**src/rtl/prog_loader.sv**
```systemverilog
// Program loader: parses a SYNC/LEN/DATA/CHK byte stream, writes each data byte
// into program memory, and holds the CPU until a frame with a good checksum lands.
module prog_loader #(
    parameter int         ADDR_W        = 4,
    parameter logic [7:0] SYNC_BYTE     = 8'hA5,
    parameter int         TIMEOUT       = 255,
    parameter logic       HOLD_AT_RESET = 1'b1
) (
    input  logic              clk,
    input  logic              rst_n,
    input  logic              in_valid,
    input  logic [7:0]        in_data,
    output logic              in_ready,
    output logic              prog_we,
    output logic [ADDR_W-1:0] prog_addr,
    output logic [7:0]        prog_data,
    output logic              cpu_hold,
    output logic              load_done,
    output logic              load_err,
    output logic [ADDR_W:0]   words_loaded
);

    localparam int CNT_W = (TIMEOUT > 0) ? $clog2(TIMEOUT + 1) : 1;
    localparam logic [CNT_W-1:0] TO_LAST = CNT_W'((TIMEOUT > 0) ? (TIMEOUT - 1) : 0);
    localparam int LEN_W = ADDR_W + 1;

    typedef enum logic [1:0] {
        S_SYNC = 2'd0,
        S_LEN  = 2'd1,
        S_DATA = 2'd2,
        S_CHK  = 2'd3
    } state_t;

    state_t            state_q, state_d;
    logic [LEN_W-1:0]  len_q, len_d;
    logic [7:0]        chk_q, chk_d;
    logic [CNT_W-1:0]  tcnt_q, tcnt_d;
    logic              prog_we_q, prog_we_d;
    logic [ADDR_W-1:0] prog_addr_q, prog_addr_d;
    logic [7:0]        prog_data_q, prog_data_d;
    logic              cpu_hold_q, cpu_hold_d;
    logic              load_done_q, load_done_d;
    logic              load_err_q, load_err_d;
    logic [LEN_W-1:0]  words_q, words_d;
    logic              accept_s;
    logic              len_ok_s;
    logic              to_hit_s;
    logic [7:0]        chk_sum_s;

    // Next-state, datapath and output decode for the frame parser
    always_comb begin
        state_d     = state_q;
        len_d       = len_q;
        chk_d       = chk_q;
        tcnt_d      = tcnt_q;
        prog_we_d   = 1'b0;
        prog_addr_d = prog_addr_q;
        prog_data_d = prog_data_q;
        cpu_hold_d  = cpu_hold_q;
        load_done_d = 1'b0;
        load_err_d  = load_err_q;
        words_d     = words_q;

        accept_s  = in_valid;
        len_ok_s  = (in_data != 8'd0) && ({24'd0, in_data} <= 32'(2 ** ADDR_W));
        chk_sum_s = chk_q + in_data;
        // An accepted byte always beats an expiring timeout
        to_hit_s  = (TIMEOUT > 0) && (state_q != S_SYNC) && !accept_s && (tcnt_q == TO_LAST);

        if ((state_q == S_SYNC) || accept_s || to_hit_s) begin
            tcnt_d = {CNT_W{1'b0}};
        end else if (TIMEOUT > 0) begin
            tcnt_d = tcnt_q + CNT_W'(1);
        end else begin
            tcnt_d = {CNT_W{1'b0}};
        end

        case (state_q)
            S_SYNC: begin
                if (accept_s && (in_data == SYNC_BYTE)) begin
                    state_d    = S_LEN;
                    cpu_hold_d = 1'b1;
                    load_err_d = 1'b0;
                    words_d    = {LEN_W{1'b0}};
                end else begin
                    state_d = S_SYNC;
                end
            end
            S_LEN: begin
                if (accept_s) begin
                    if (len_ok_s) begin
                        len_d   = LEN_W'(in_data);
                        chk_d   = in_data;
                        state_d = S_DATA;
                    end else begin
                        load_err_d = 1'b1;
                        state_d    = S_SYNC;
                    end
                end else if (to_hit_s) begin
                    load_err_d = 1'b1;
                    state_d    = S_SYNC;
                end else begin
                    state_d = S_LEN;
                end
            end
            S_DATA: begin
                if (accept_s) begin
                    chk_d       = chk_sum_s;
                    prog_we_d   = 1'b1;
                    prog_addr_d = words_q[ADDR_W-1:0];
                    prog_data_d = in_data;
                    words_d     = words_q + LEN_W'(1);
                    if ((words_q + LEN_W'(1)) == len_q) begin
                        state_d = S_CHK;
                    end else begin
                        state_d = S_DATA;
                    end
                end else if (to_hit_s) begin
                    load_err_d = 1'b1;
                    state_d    = S_SYNC;
                end else begin
                    state_d = S_DATA;
                end
            end
            S_CHK: begin
                if (accept_s) begin
                    state_d = S_SYNC;
                    if (chk_sum_s == 8'd0) begin
                        load_done_d = 1'b1;
                        cpu_hold_d  = 1'b0;
                    end else begin
                        load_err_d = 1'b1;
                    end
                end else if (to_hit_s) begin
                    load_err_d = 1'b1;
                    state_d    = S_SYNC;
                end else begin
                    state_d = S_CHK;
                end
            end
            default: begin
                state_d = S_SYNC;
            end
        endcase
    end

    // State and output registers
    always_ff @(posedge clk or negedge rst_n) begin
        if (!rst_n) begin
            state_q     <= S_SYNC;
            len_q       <= {LEN_W{1'b0}};
            chk_q       <= 8'd0;
            tcnt_q      <= {CNT_W{1'b0}};
            prog_we_q   <= 1'b0;
            prog_addr_q <= {ADDR_W{1'b0}};
            prog_data_q <= 8'd0;
            cpu_hold_q  <= HOLD_AT_RESET;
            load_done_q <= 1'b0;
            load_err_q  <= 1'b0;
            words_q     <= {LEN_W{1'b0}};
        end else begin
            state_q     <= state_d;
            len_q       <= len_d;
            chk_q       <= chk_d;
            tcnt_q      <= tcnt_d;
            prog_we_q   <= prog_we_d;
            prog_addr_q <= prog_addr_d;
            prog_data_q <= prog_data_d;
            cpu_hold_q  <= cpu_hold_d;
            load_done_q <= load_done_d;
            load_err_q  <= load_err_d;
            words_q     <= words_d;
        end
    end

    assign in_ready     = 1'b1;
    assign prog_we      = prog_we_q;
    assign prog_addr    = prog_addr_q;
    assign prog_data    = prog_data_q;
    assign cpu_hold     = cpu_hold_q;
    assign load_done    = load_done_q;
    assign load_err     = load_err_q;
    assign words_loaded = words_q;

endmodule

```
**config.mk**
```make
export PLATFORM = asap7
export DESIGN_NAME = prog_loader
export DESIGN_NICKNAME = d
export VERILOG_FILES = /design/src/rtl/prog_loader.sv
export SDC_FILE = /design/constraint.sdc
export NUM_CORES = 1
export LEC_CHECK = 0
export ABC_AREA = 1
export BUFFER_PORTS_ARGS = -buffer_cell BUFx2_ASAP7_75t_R
export CORE_AREA = 1 1 10.1 10.3
export CORNER = WC
export CTS_CLUSTER_DIAMETER = 30
export DETAILED_ROUTE_END_ITERATION = 10
export DIE_AREA = 0 0 11.1 11.3
export GPL_TIMING_DRIVEN = 0
export PLACE_DENSITY = 0.77
export SYNTH_ARGS = -nofsm -noshare
export SYNTH_HDL_FRONTEND = slang
export SYNTH_SLANG_ARGS = --single-unit
```
**constraint.sdc**
```tcl
# times in ps, capacitances in fF
create_clock -name clk -period 720 [get_ports clk]
set_input_delay 36 -clock clk [delete_from_list [all_inputs] [get_ports clk]]
set_output_delay 36 -clock clk [all_outputs]
set_load 5 [all_outputs]
```
======== Yosys cells after proc, flatten, opt, wreduce, memory -nomap -nowiden ========
Cells that the tools add are included.
Widths: inputs -> output; s select.
storage, ports and cells
  word-level logic and storage cells ...... 85
  flip-flop bits (word level) ............. 44
cells by class
  eq/ne operators ......................... 15
  add/sub/neg operators ................... 3
  mux-type cells .......................... 35
  reduce and logical (&&, ||, !) cells .... 20
  order comparisons ....................... 1
operator list
  kind                 count
  $mux 8               4
  $mux 1               18
  $eq 8x8->1 const B   2
  $pmux 8 s2           1
  $mux 2               6
  $ne 2x2->1 const B   6
  $reduce_and 4->1     3
  $mux 5               2
  $pmux 5 s2           1
  $add 8x1->8 const B  1
  $add 8x8->8          1
  $le 8x5->1 const B   1
  $logic_not 8->1      1
  $pmux 2 s4           1
  $reduce_bool 2->1    4
  $reduce_bool 8->1    1
  $ne 3x3->1 const B   2
  $reduce_and 3->1     2
  $add 5x1->5 const B  1
  $eq 5x5->1           1
  $eq 2x2->1 const B   2
  $logic_and 1x1->1    4
  $pmux 1 s4           1
  $eq 2x1->1 const B   1
  other kinds (6)      7

======== Depth between registers and ports, before layout ========
Gate-level depths: netlist (run 1).
  word-level depth ........................ 6
  mapped depth ............................ 16
  gate-level depth less buffers ........... 16

======== Least setup slack after synthesis (run 1) ========
Ideal clock, no wire load.
  path type ............................... register to register
  start point ............................. register chk_q[0]
  end point ............................... register load_err_q (netlist: load_err)
  cell stages (with the launch flop) ...... 16
  arrival ................................. 489.4 ps
  path buffers ............................ 0
  slack ................................... 195.3 ps
  clock period less this slack ............ 524.7 ps
  cell sequence ........................... DFFASRHQNx1 > INVx1 > NAND2x1 > INVx1 > FAx1 > INVx1 > NOR2x1 > NAND2x1 > NOR2x1 > OAI21x1 > AOI21x1 > NAND2x1 > NOR2x1 > NAND3x1 > AOI21x1 > NOR2x2
between the ends
  word-level cells in the longest chain between the ends .. 4
ends and longest elaborated chain
  element                     RTL line  RTL
  start, declared             36        logic [7:0] chk_q, chk_d;
  start signal, assigned      164       chk_q <= chk_d;
  $add 8x8->8                 66        chk_sum_s = chk_q + in_data;
  $logic_not 8->1             128       if (chk_sum_s == 8'd0) begin
  $ne 3x3->1 (no line)        --
  $reduce_and 4->1 (no line)  --
  end signal, assigned        171       load_err_q <= load_err_d;
  end, declared               43        logic load_err_q, load_err_d;
No other way between the ends.
A chain may end at the register's enable or synchronous reset.

======== Final worst setup path (run 1) ========
Same ends and word-level chain as after synthesis.

==> impl_metrics.ini, run 1 <==
[timing]
relSlewSlack_pct = 65.8
hold_viol_final = 0
rsz0062_at_grt = false
period_share_pct = 81.5
period_minus_slack_ps = 587
setup_slack_ps = 133
whs_ps = 3.57
drv_slew = 0
fmax_mhz = 1700
fin_skew_ps = 11.4
finalSetupViolCount = 0
setup_tns_ps = 0
tightest_slew_ps = 109

[layout]
layout-drive-gt1-share_pct = 28.5
final_nets = 432
nFillCells = 494
antennaDiodeCount = 0
syn_to_final_growth_pct = 18.3
final_common_cell = BUFx2
layout_common_cells = 51 x BUFx2, 49 x INVx1, 45 x TIEHIx1

[place]
globalplace.congestion = 0.561
pre_cts_ws_ps = 144
portBuffers = 27
hpwlAfterDp_um = 593

[pwr]
switching_share_pct = 43.7
p_sw_uw = 112
clockPowerShare_pct = 13.9
power.density_mw_per_mm2 = 4920
leakage_uw = 0.517
p_seq_share_pct = 32.0
p_int_uw = 143
ir_drop_mv = 1.53
pwr-share-comb_pct = 54.1
p_total_uw = 256

[floorplan]
die_h_um = 11.3
num_rows = 34
die_area_um2 = 125
core-area_um2 = 83.3
start_util_pct = 52.7
die_x_um = 11.1
num_io_pins = 33

[cts]
cts_buffers = 5
cts_tree = done
path_clk_slew_ps = 65
cts-htree-levels = 2
holdBufCountCts = 6
postCtsSetupBuffers = 0
cts_buffer_depth = 2
cts_resized = 0
clkLatencyLatePin_ps = 87
ctsRootBufferMaster = BUFx2
clock_sinks = 44

[yosys]
yosysSeqAreaShare_pct = 38.0
synthDistinctLibCells = 39
synth_compound_area_share_pct = 18.9
syn_inst = 328
synthAdderAreaFrac_pct = 0.465
netlist_area_um2 = 43.9
synthXorXnorAreaFrac_pct = 8.51
avgSynthCellArea_um2 = 0.134
ys_ff_latch = 44
yosys.area_share.simple_pct = 24.2
yosys_warnings = 1
synth_comb_area_leader = simple AND/OR/NAND/NOR gates

[global_routing]
grt_pass1_vias = 2790
grt_max_degree = 45
grt.total_usage_pct = 7.78
overflow = 0
grt_first_pass_wirelength_um = 1270

[routing]
wl_per_cell_um = 1.57
drt_iter0_drc = 99
finalWirelength_um = 770
vias = 2953
via_per_inst = 6.04
postRouteAntennaNets = 0
dr.pass1.iters = 3
drt_drc_violations_left = 0

[critical_path]
critPathKind = reg2reg
worstPathRequired_ps = 779
slowest_stage = DFFASRHQNx1
arrival_ps = 646
critPathCaptureType = flop
worstPathMaxFanout = 3
max_stage_delay_ps = 110
crit_chain = INVx1, NAND2x1, INVx1, FAx1, INVx1, NOR2x1, NAND2x1, NOR2x1, OAI21x1, AOI21x1, NAND2x1, NOR2x1, NAND3x1, AOI21x1, NOR2x2
start_kind = flop

[flow_run]
maxCapViolations = 0

[hold_path]
hold_class = in2reg

[status]
status = complete, no violations
## state kept, by name, summed over array words and instances, names as in the netlist, 2 cells and up
signal,flops
chk_q,8
len_q,5
prog_addr,4
prog_data,8
state_q,2
tcnt_q,8
words_loaded,5
## logic make-up after synthesis
logic type	count (synthesis)
XOR/XNOR	23
other	1
adder cells (fa/ha/maj)	1
AO/OA/AOI/OAI	76
flip-flops	44
AND/OR/NAND/NOR	110
buffers and inverters	73
## layout make-up
class,count,area (um^2),share of cell area (%)
clock buffers,7,0.773,1.49
tie cells,45,1.97,3.79
well taps,68,1.98,3.82
multi-input cells,210,22.9,44.1
plain buffers,14,1.47,2.84
repair buffers,41,3.25,6.27
flip-flops and latches,44,16.7,32.1
inverters,59,2.80,5.39
clock inverters,1,0.102,0.197
## worst paths after layout
kind                       slack [ps]                startpoint                       end  cells past startpoint
setup reg to reg                  133      chk_q[0]$_DFFE_PN0P_      load_err$_DFFE_PN0P_                     15
min in group asynchronous          11                     rst_n  prog_data[1]$_DFFE_PN0P_                      4
hold / removal                      4                in_data[4]      len_q[4]$_DFFE_PN0P_                      3
hold reg to reg                    82  prog_addr[0]$_DFFE_PN0P_  prog_addr[0]$_DFFE_PN0P_                      1
setup / recovery                  133      chk_q[0]$_DFFE_PN0P_      load_err$_DFFE_PN0P_                     15
max in group asynchronous         653                     rst_n  prog_data[3]$_DFFE_PN0P_                      4
## power groups by stage
| stage | Clock, uW | Sequential (uW) | Combinational [uW] |
|---|---|---|---|
| finish | 35.4 | 81.8 | 138 |
| global route | 37.0 | 83.0 | 145 |
| CTS | 35.4 | 82.0 | 138 |
| detailed placement | 0 | 83.5 | 137 |
| global placement | 0 | 83.1 | 135 |
| floorplan | 0 | 81.8 | 116 |
## cell usage after synthesis (all sizes together)
library cell	count	area share (%)
NAND3	5	1.8
AOI22	2	0.66
BUF	14	3.4
AND2	6	1.2
XOR2	13	4.8
AOI211	3	1.2
OAI21	16	4.3
OA211	2	0.53
XNOR2	10	3.7
INV	59	6.4
DFFASRHQN	44	38
AO21	30	6.1
NAND2	29	6.1
FA	1	0.47
AND4	3	0.70
AO22	4	1.3
OA21	5	1.2
NOR2	38	8.1
OR4	1	0.23
OR3	2	0.40
AND3	22	4.4
TIEHI	1	0.10
AOI21	14	3.7
NOR3	3	1.1
OR2	1	0.20
## per-layer routing
layer | vias to the layer above | routed length (um) | GRT usage (%) | share of wire [%]
M2 | 1648 | 295 | 17.4 | 38
M6 | 0 | 0 | 0 | 0
M5 | 0 | 25 | 2.29 | 3.2
M4 | 22 | 49 | 1.58 | 6.4
M7 | - | 0 | 0 | 0
M3 | 113 | 401 | 16.6 | 52
M1 | 1170 | - | - | -
## metrics by stage
stage	area (um^2)	instances	util (%)
2_1_floorplan	45.8	372	-
3_3_place_gp	49.7	467	59.7
3_5_place_dp	49.7	467	59.7
4_1_cts	51.0	481	61.3
5_1_grt	51.9	489	62.3
6_report	51.9	489	62.3
## worst max-delay path, delay by kind of cell, from the launching register on
kind | cells | cell delay [ps]
and+or+nand+nor | 8 | 189
buffers and inverters | 3 | 94
AOI/OAI and AO/OA | 3 | 68
adders and majority gates | 1 | 99
DFF | 1 | 110
Note: power is estimated with default switching activity, not from simulation.
==> run 2, diff against run 1 <==
==> constraint.sdc (replaced) <==
# times in ps, capacitances in fF
create_clock -name clk -period 596 [get_ports clk]
set_input_delay 29.8 -clock clk [delete_from_list [all_inputs] [get_ports clk]]
set_output_delay 29.8 -clock clk [all_outputs]
set_load 5 [all_outputs]
==> impl_metrics.ini, run 2 (synthesis gave the netlist of run 1 again) <==
[status]
status = complete, no violations

[timing]
fmax_mhz = 1760
relSlewSlack_pct = 70.6
period_share_pct = 95.2
fin_skew_ps = 11.4
period_minus_slack_ps = 567
finalSetupViolCount = 0
tightest_slew_ps = 94.1
drv_slew = 0
hold_viol_final = 0

[global_routing]
grt_pass1_vias = 2819
grt_max_degree = 45
overflow = 0
grt.total_usage_pct = 7.84
grt_first_pass_wirelength_um = 1270

[layout]
nFillCells = 482
final_area_um2 = 52.4
syn_to_final_growth_pct = 19.5
final_common_cell = BUFx2
final_nets = 438
register_area_um2 = 16.7
antennaDiodeCount = 0
layout-drive-gt1-share_pct = 29.5
multi_input_area_um2 = 22.9
layout_common_cells = 56 x BUFx2, 49 x INVx1, 45 x TIEHIx1

[place]
placed_cell_area_um2 = 49.7
globalplace.congestion = 0.561
portBuffers = 27
hpwlAfterDp_um = 593

[routing]
dr.pass1.iters = 4
m3WireLength_um = 410
drt_drc_violations_left = 0
drt-m2-wl_um = 293
finalWirelength_um = 790
via_per_inst = 6.07
wl_per_cell_um = 1.60
drt_iter0_drc = 97
vias = 3006
postRouteAntennaNets = 0
wl_m4_um = 60

[floorplan]
die_area_um2 = 125
start_util_pct = 52.7
num_io_pins = 33
die_h_um = 11.3
num_rows = 34
core-area_um2 = 83.3
die_x_um = 11.1

[critical_path]
critPathKind = reg2reg
worstPathMaxFanout = 3
worstPathRequired_ps = 655
start_kind = flop
arrival_ps = 626
critPathCaptureType = flop

[cts]
clkLatencyLatePin_ps = 87
cts_resized = 0
path_clk_slew_ps = 66
cts_buffer_depth = 2
cts_buffers = 5
clock_sinks = 44
ctsRootBufferMaster = BUFx2
cts_tree = done
cts-htree-levels = 2

[flow_run]
maxCapViolations = 0

[hold_path]
hold_class = in2reg

[pwr]
leakage_uw = 0.526
p_total_uw = 311
power.density_mw_per_mm2 = 5930
ir_drop_mv = 1.86
run 2: layout make-up:
class	count	area share, %
multi-input combinational	210	43.6
sequential	44	31.8
timing repair buffer	47	7.18
inverter	59	5.34
tap	68	3.78
tie	45	3.76
buffer	14	2.81
clock buffer	7	1.47
clock inverter	1	0.195
run 2: where the power goes:
part           internal (uW)  leakage [uW]  total [uW]  switching, uW
registers               84.4        0.0954        98.8           14.3
logic                   71.6         0.415         169           97.3
clock network           18.8        0.0150        42.5           23.7
total                    175         0.526         311            135
run 2: per-layer routing:
| metal | vias up | part of all wire, % | GRT usage (%) |
|---|---|---|---|
| M6 | 0 | 0 | 0 |
| M5 | 0 | 3.2 | 2.32 |
| M4 | 21 | 7.6 | 1.58 |
| M7 | - | 0 | 0 |
| M1 | 1182 | - | - |
| M3 | 148 | 52 | 16.7 |
| M2 | 1655 | 37 | 17.5 |
run 2: worst paths after layout:
path	from	end	slack, ps	cells after the start
setup / recovery	chk_q[0]$_DFFE_PN0P_	load_err$_DFFE_PN0P_	29	15
hold / removal	in_data[0]	len_q[0]$_DFFE_PN0P_	6	3
setup reg to reg	chk_q[0]$_DFFE_PN0P_	load_err$_DFFE_PN0P_	29	15
hold reg to reg	prog_addr[0]$_DFFE_PN0P_	prog_addr[0]$_DFFE_PN0P_	82	1
max in group asynchronous	rst_n	cpu_hold$_DFFE_PN1P_	472	6
min in group asynchronous	rst_n	prog_data[7]$_DFFE_PN0P_	23	5
run 2: stage by stage:
step / setup TNS (ps) / instances / worst slack, ps / hold slack [ps] / utilization, %
floorplan: 0 / 372 / 71.3 / -13.0 / -
global placement: 0 / 467 / 29.4 / 68.6 / 59.7
detailed placement: 0 / 467 / 19.8 / 70.5 / 59.7
CTS: 0 / 486 / 4.63 / 4.39 / 61.7
global route: -4.23 / 495 / -4.23 / 3.05 / 62.9
finish: 0 / 495 / 28.8 / 6.44 / 62.9
run 2: worst max-delay path, cell delays in order (launching register included):
cell and delay [ps]:
DFFASRHQNx1 107, INVx1 36, NAND2x1 26, INVx1 25, FAx1 86, INVx1 31
NOR2x1 22, NAND2x1 21, NOR2x1 23, OAI21x1 18, AOI21x1 21, NAND2x1 21
NOR2x1 21, NAND3x1 36, AOI21x1 29, NOR2x2 18
run 2: timing repair:
item	4_1_cts	5_1_grt
hold buffers	11	4
endpoints found under the setup margin	0	2
hold endpoints to repair	16	8
setup buffers	0	3
==> run 3, diff against run 2 <==
--- a/config.mk
+++ b/config.mk
@@ -7,13 +7,15 @@
 export LEC_CHECK = 0
 export ABC_AREA = 1
 export BUFFER_PORTS_ARGS = -buffer_cell BUFx2_ASAP7_75t_R
-export CORE_AREA = 1 1 10.1 10.3
+export CELL_PAD_IN_SITES_DETAIL_PLACEMENT = 0
+export CELL_PAD_IN_SITES_GLOBAL_PLACEMENT = 2
+export CORE_AREA = 1 1 11.6 11.8
 export CORNER = WC
 export CTS_CLUSTER_DIAMETER = 30
 export DETAILED_ROUTE_END_ITERATION = 10
-export DIE_AREA = 0 0 11.1 11.3
+export DIE_AREA = 0 0 12.6 12.8
 export GPL_TIMING_DRIVEN = 0
-export PLACE_DENSITY = 0.77
+export PLACE_DENSITY = 0.83
 export SYNTH_ARGS = -nofsm -noshare
 export SYNTH_HDL_FRONTEND = slang
 export SYNTH_SLANG_ARGS = --single-unit
==> impl_metrics.ini, run 3 (synthesis gave the netlist of run 1 again) <==
[status]
status = complete, no violations

[cts]
path_clk_slew_ps = 64
ctsRootBufferMaster = BUFx2
cts_tree = done
cts_buffers = 5
cts_buffer_depth = 2
cts-htree-levels = 2
clkLatencyLatePin_ps = 84
clock_sinks = 44

[timing]
rsz0062_at_grt = true
finalSetupViolCount = 0
period_share_pct = 96.0
fmax_mhz = 1750
fin_skew_ps = 11.6
period_minus_slack_ps = 572
setup_tns_ps = 0
tightest_slew_ps = 106
drv_slew = 0
hold_viol_final = 0
setup_slack_ps = 23.9
relSlewSlack_pct = 66.9

[routing]
vias = 3007
postRouteAntennaNets = 0
finalWirelength_um = 817
dr.pass1.iters = 3
via_per_inst = 5.95
drt_iter0_drc = 39
drt-m2-wl_um = 350
drt_drc_violations_left = 0
wl_m4_um = 48
wl_per_cell_um = 1.62
m3WireLength_um = 397

[global_routing]
grt_first_pass_wirelength_um = 1310
grt.total_usage_pct = 6.25
grt_pass1_vias = 2795
grt_max_degree = 45
overflow = 0

[pwr]
p_total_uw = 303
power.density_mw_per_mm2 = 5770
leakage_uw = 0.525
ir_drop_mv = 1.93

[place]
globalplace.congestion = 0.502
placed_cell_area_um2 = 50.0
portBuffers = 27
hpwlAfterDp_um = 606
pre_cts_ws_ps = 20.1

[critical_path]
r2r_slack_ps = 24
crit_start = chk_q[0]$_DFFE_PN0P_
worstPathRequired_ps = 650
critPathCaptureType = flop
r2r-start = chk_q[0]$_DFFE_PN0P_
worstPathMaxFanout = 3
critPathKind = reg2reg
reg2reg_depth = 15
r2r_end = load_err$_DFFE_PN0P_
start_kind = flop
arrival_ps = 626

[layout]
final_common_cell = BUFx2
layout-drive-gt1-share_pct = 30.2
antennaDiodeCount = 0
final_area_um2 = 52.6
syn_to_final_growth_pct = 20.0
post-route-util_pct = 47.5
final_nets = 439
multi_input_area_um2 = 22.9
register_area_um2 = 16.7
layout_common_cells = 58 x BUFx2, 47 x INVx1, 45 x TIEHIx1
nFillCells = 630

[floorplan]
num_io_pins = 33
core-area_um2 = 111
die_area_um2 = 161
num_rows = 39
start_util_pct = 39.6
die_h_um = 12.8
die_x_um = 12.6

[hold_path]
hold_class = in2reg
worstHoldStart = in_data[0]
min_delay_path_depth = 3
min_to = len_q[0]$_DFFE_PN0P_

[flow_run]
maxCapViolations = 0
-- run 3: per-layer routing --
metal  global-route usage (%)  vias up  part of all wire, %
M6                          0        0                    0
M2                       14.6     1697                   43
M7                          0        -                    0
M5                       1.66        0                  2.6
M4                       1.65       24                  5.9
M3                       12.6      105                   49
M1                          -     1181                    -
-- run 3: cell type report --
| class | instances | share of cell area [%] |
|---|---|---|
| timing repair buffer | 48 | 7.26 |
| inverter | 59 | 5.38 |
| multi-input combinational | 210 | 43.6 |
| buffer | 14 | 2.80 |
| sequential | 44 | 31.7 |
| clock inverter | 1 | 0.166 |
| tap | 78 | 4.32 |
| clock buffer | 6 | 1.08 |
| tie | 45 | 3.74 |
-- run 3: metrics by stage --
stage               cells  hold slack, ps
floorplan             372           -13.0
global placement      477            69.8
detailed placement    477            70.7
CTS                   494            3.65
global route          505            2.10
finish                505            9.29
-- run 3: report_power, final --
group	switching, uW	internal, uW
Combinational	97.0	72.0
Clock	22.5	13.0
Sequential	13.9	84.4
Total	133	169
-- run 3: how the worst max path moves through the flow --
stage	cells after the start	slack (ps)	end
6_report	15	24	load_err$_DFFE_PN0P_
2_1_floorplan	15	71	load_err$_DFFE_PN0P_
4_1_cts	15	3	load_err$_DFFE_PN0P_
3_5_place_dp	15	20	load_err$_DFFE_PN0P_
3_3_place_gp	15	21	load_err$_DFFE_PN0P_
5_1_grt	15	-7	load_err$_DFFE_PN0P_
-- run 3: what timing repair did --
item,CTS,global route
gates resized for setup,0,3
hold buffers,10,4
setup endpoints to repair,0,2
setup buffers,0,5
hold endpoints to repair,12,22
-- run 3: worst max-delay path, stage by stage, from the launching register on --
cell and delay [ps]:
DFFASRHQNx1 108, INVx2 26, NAND2x2 23, INVx2 16, FAx1 100, INVx1 28, NOR2x1 22, NAND2x1 21
NOR2x1 25, OAI21x1 19, AOI21x1 22, NAND2x1 21, NOR2x1 20, NAND3x1 38, AOI21x1 32, NOR2x2 18
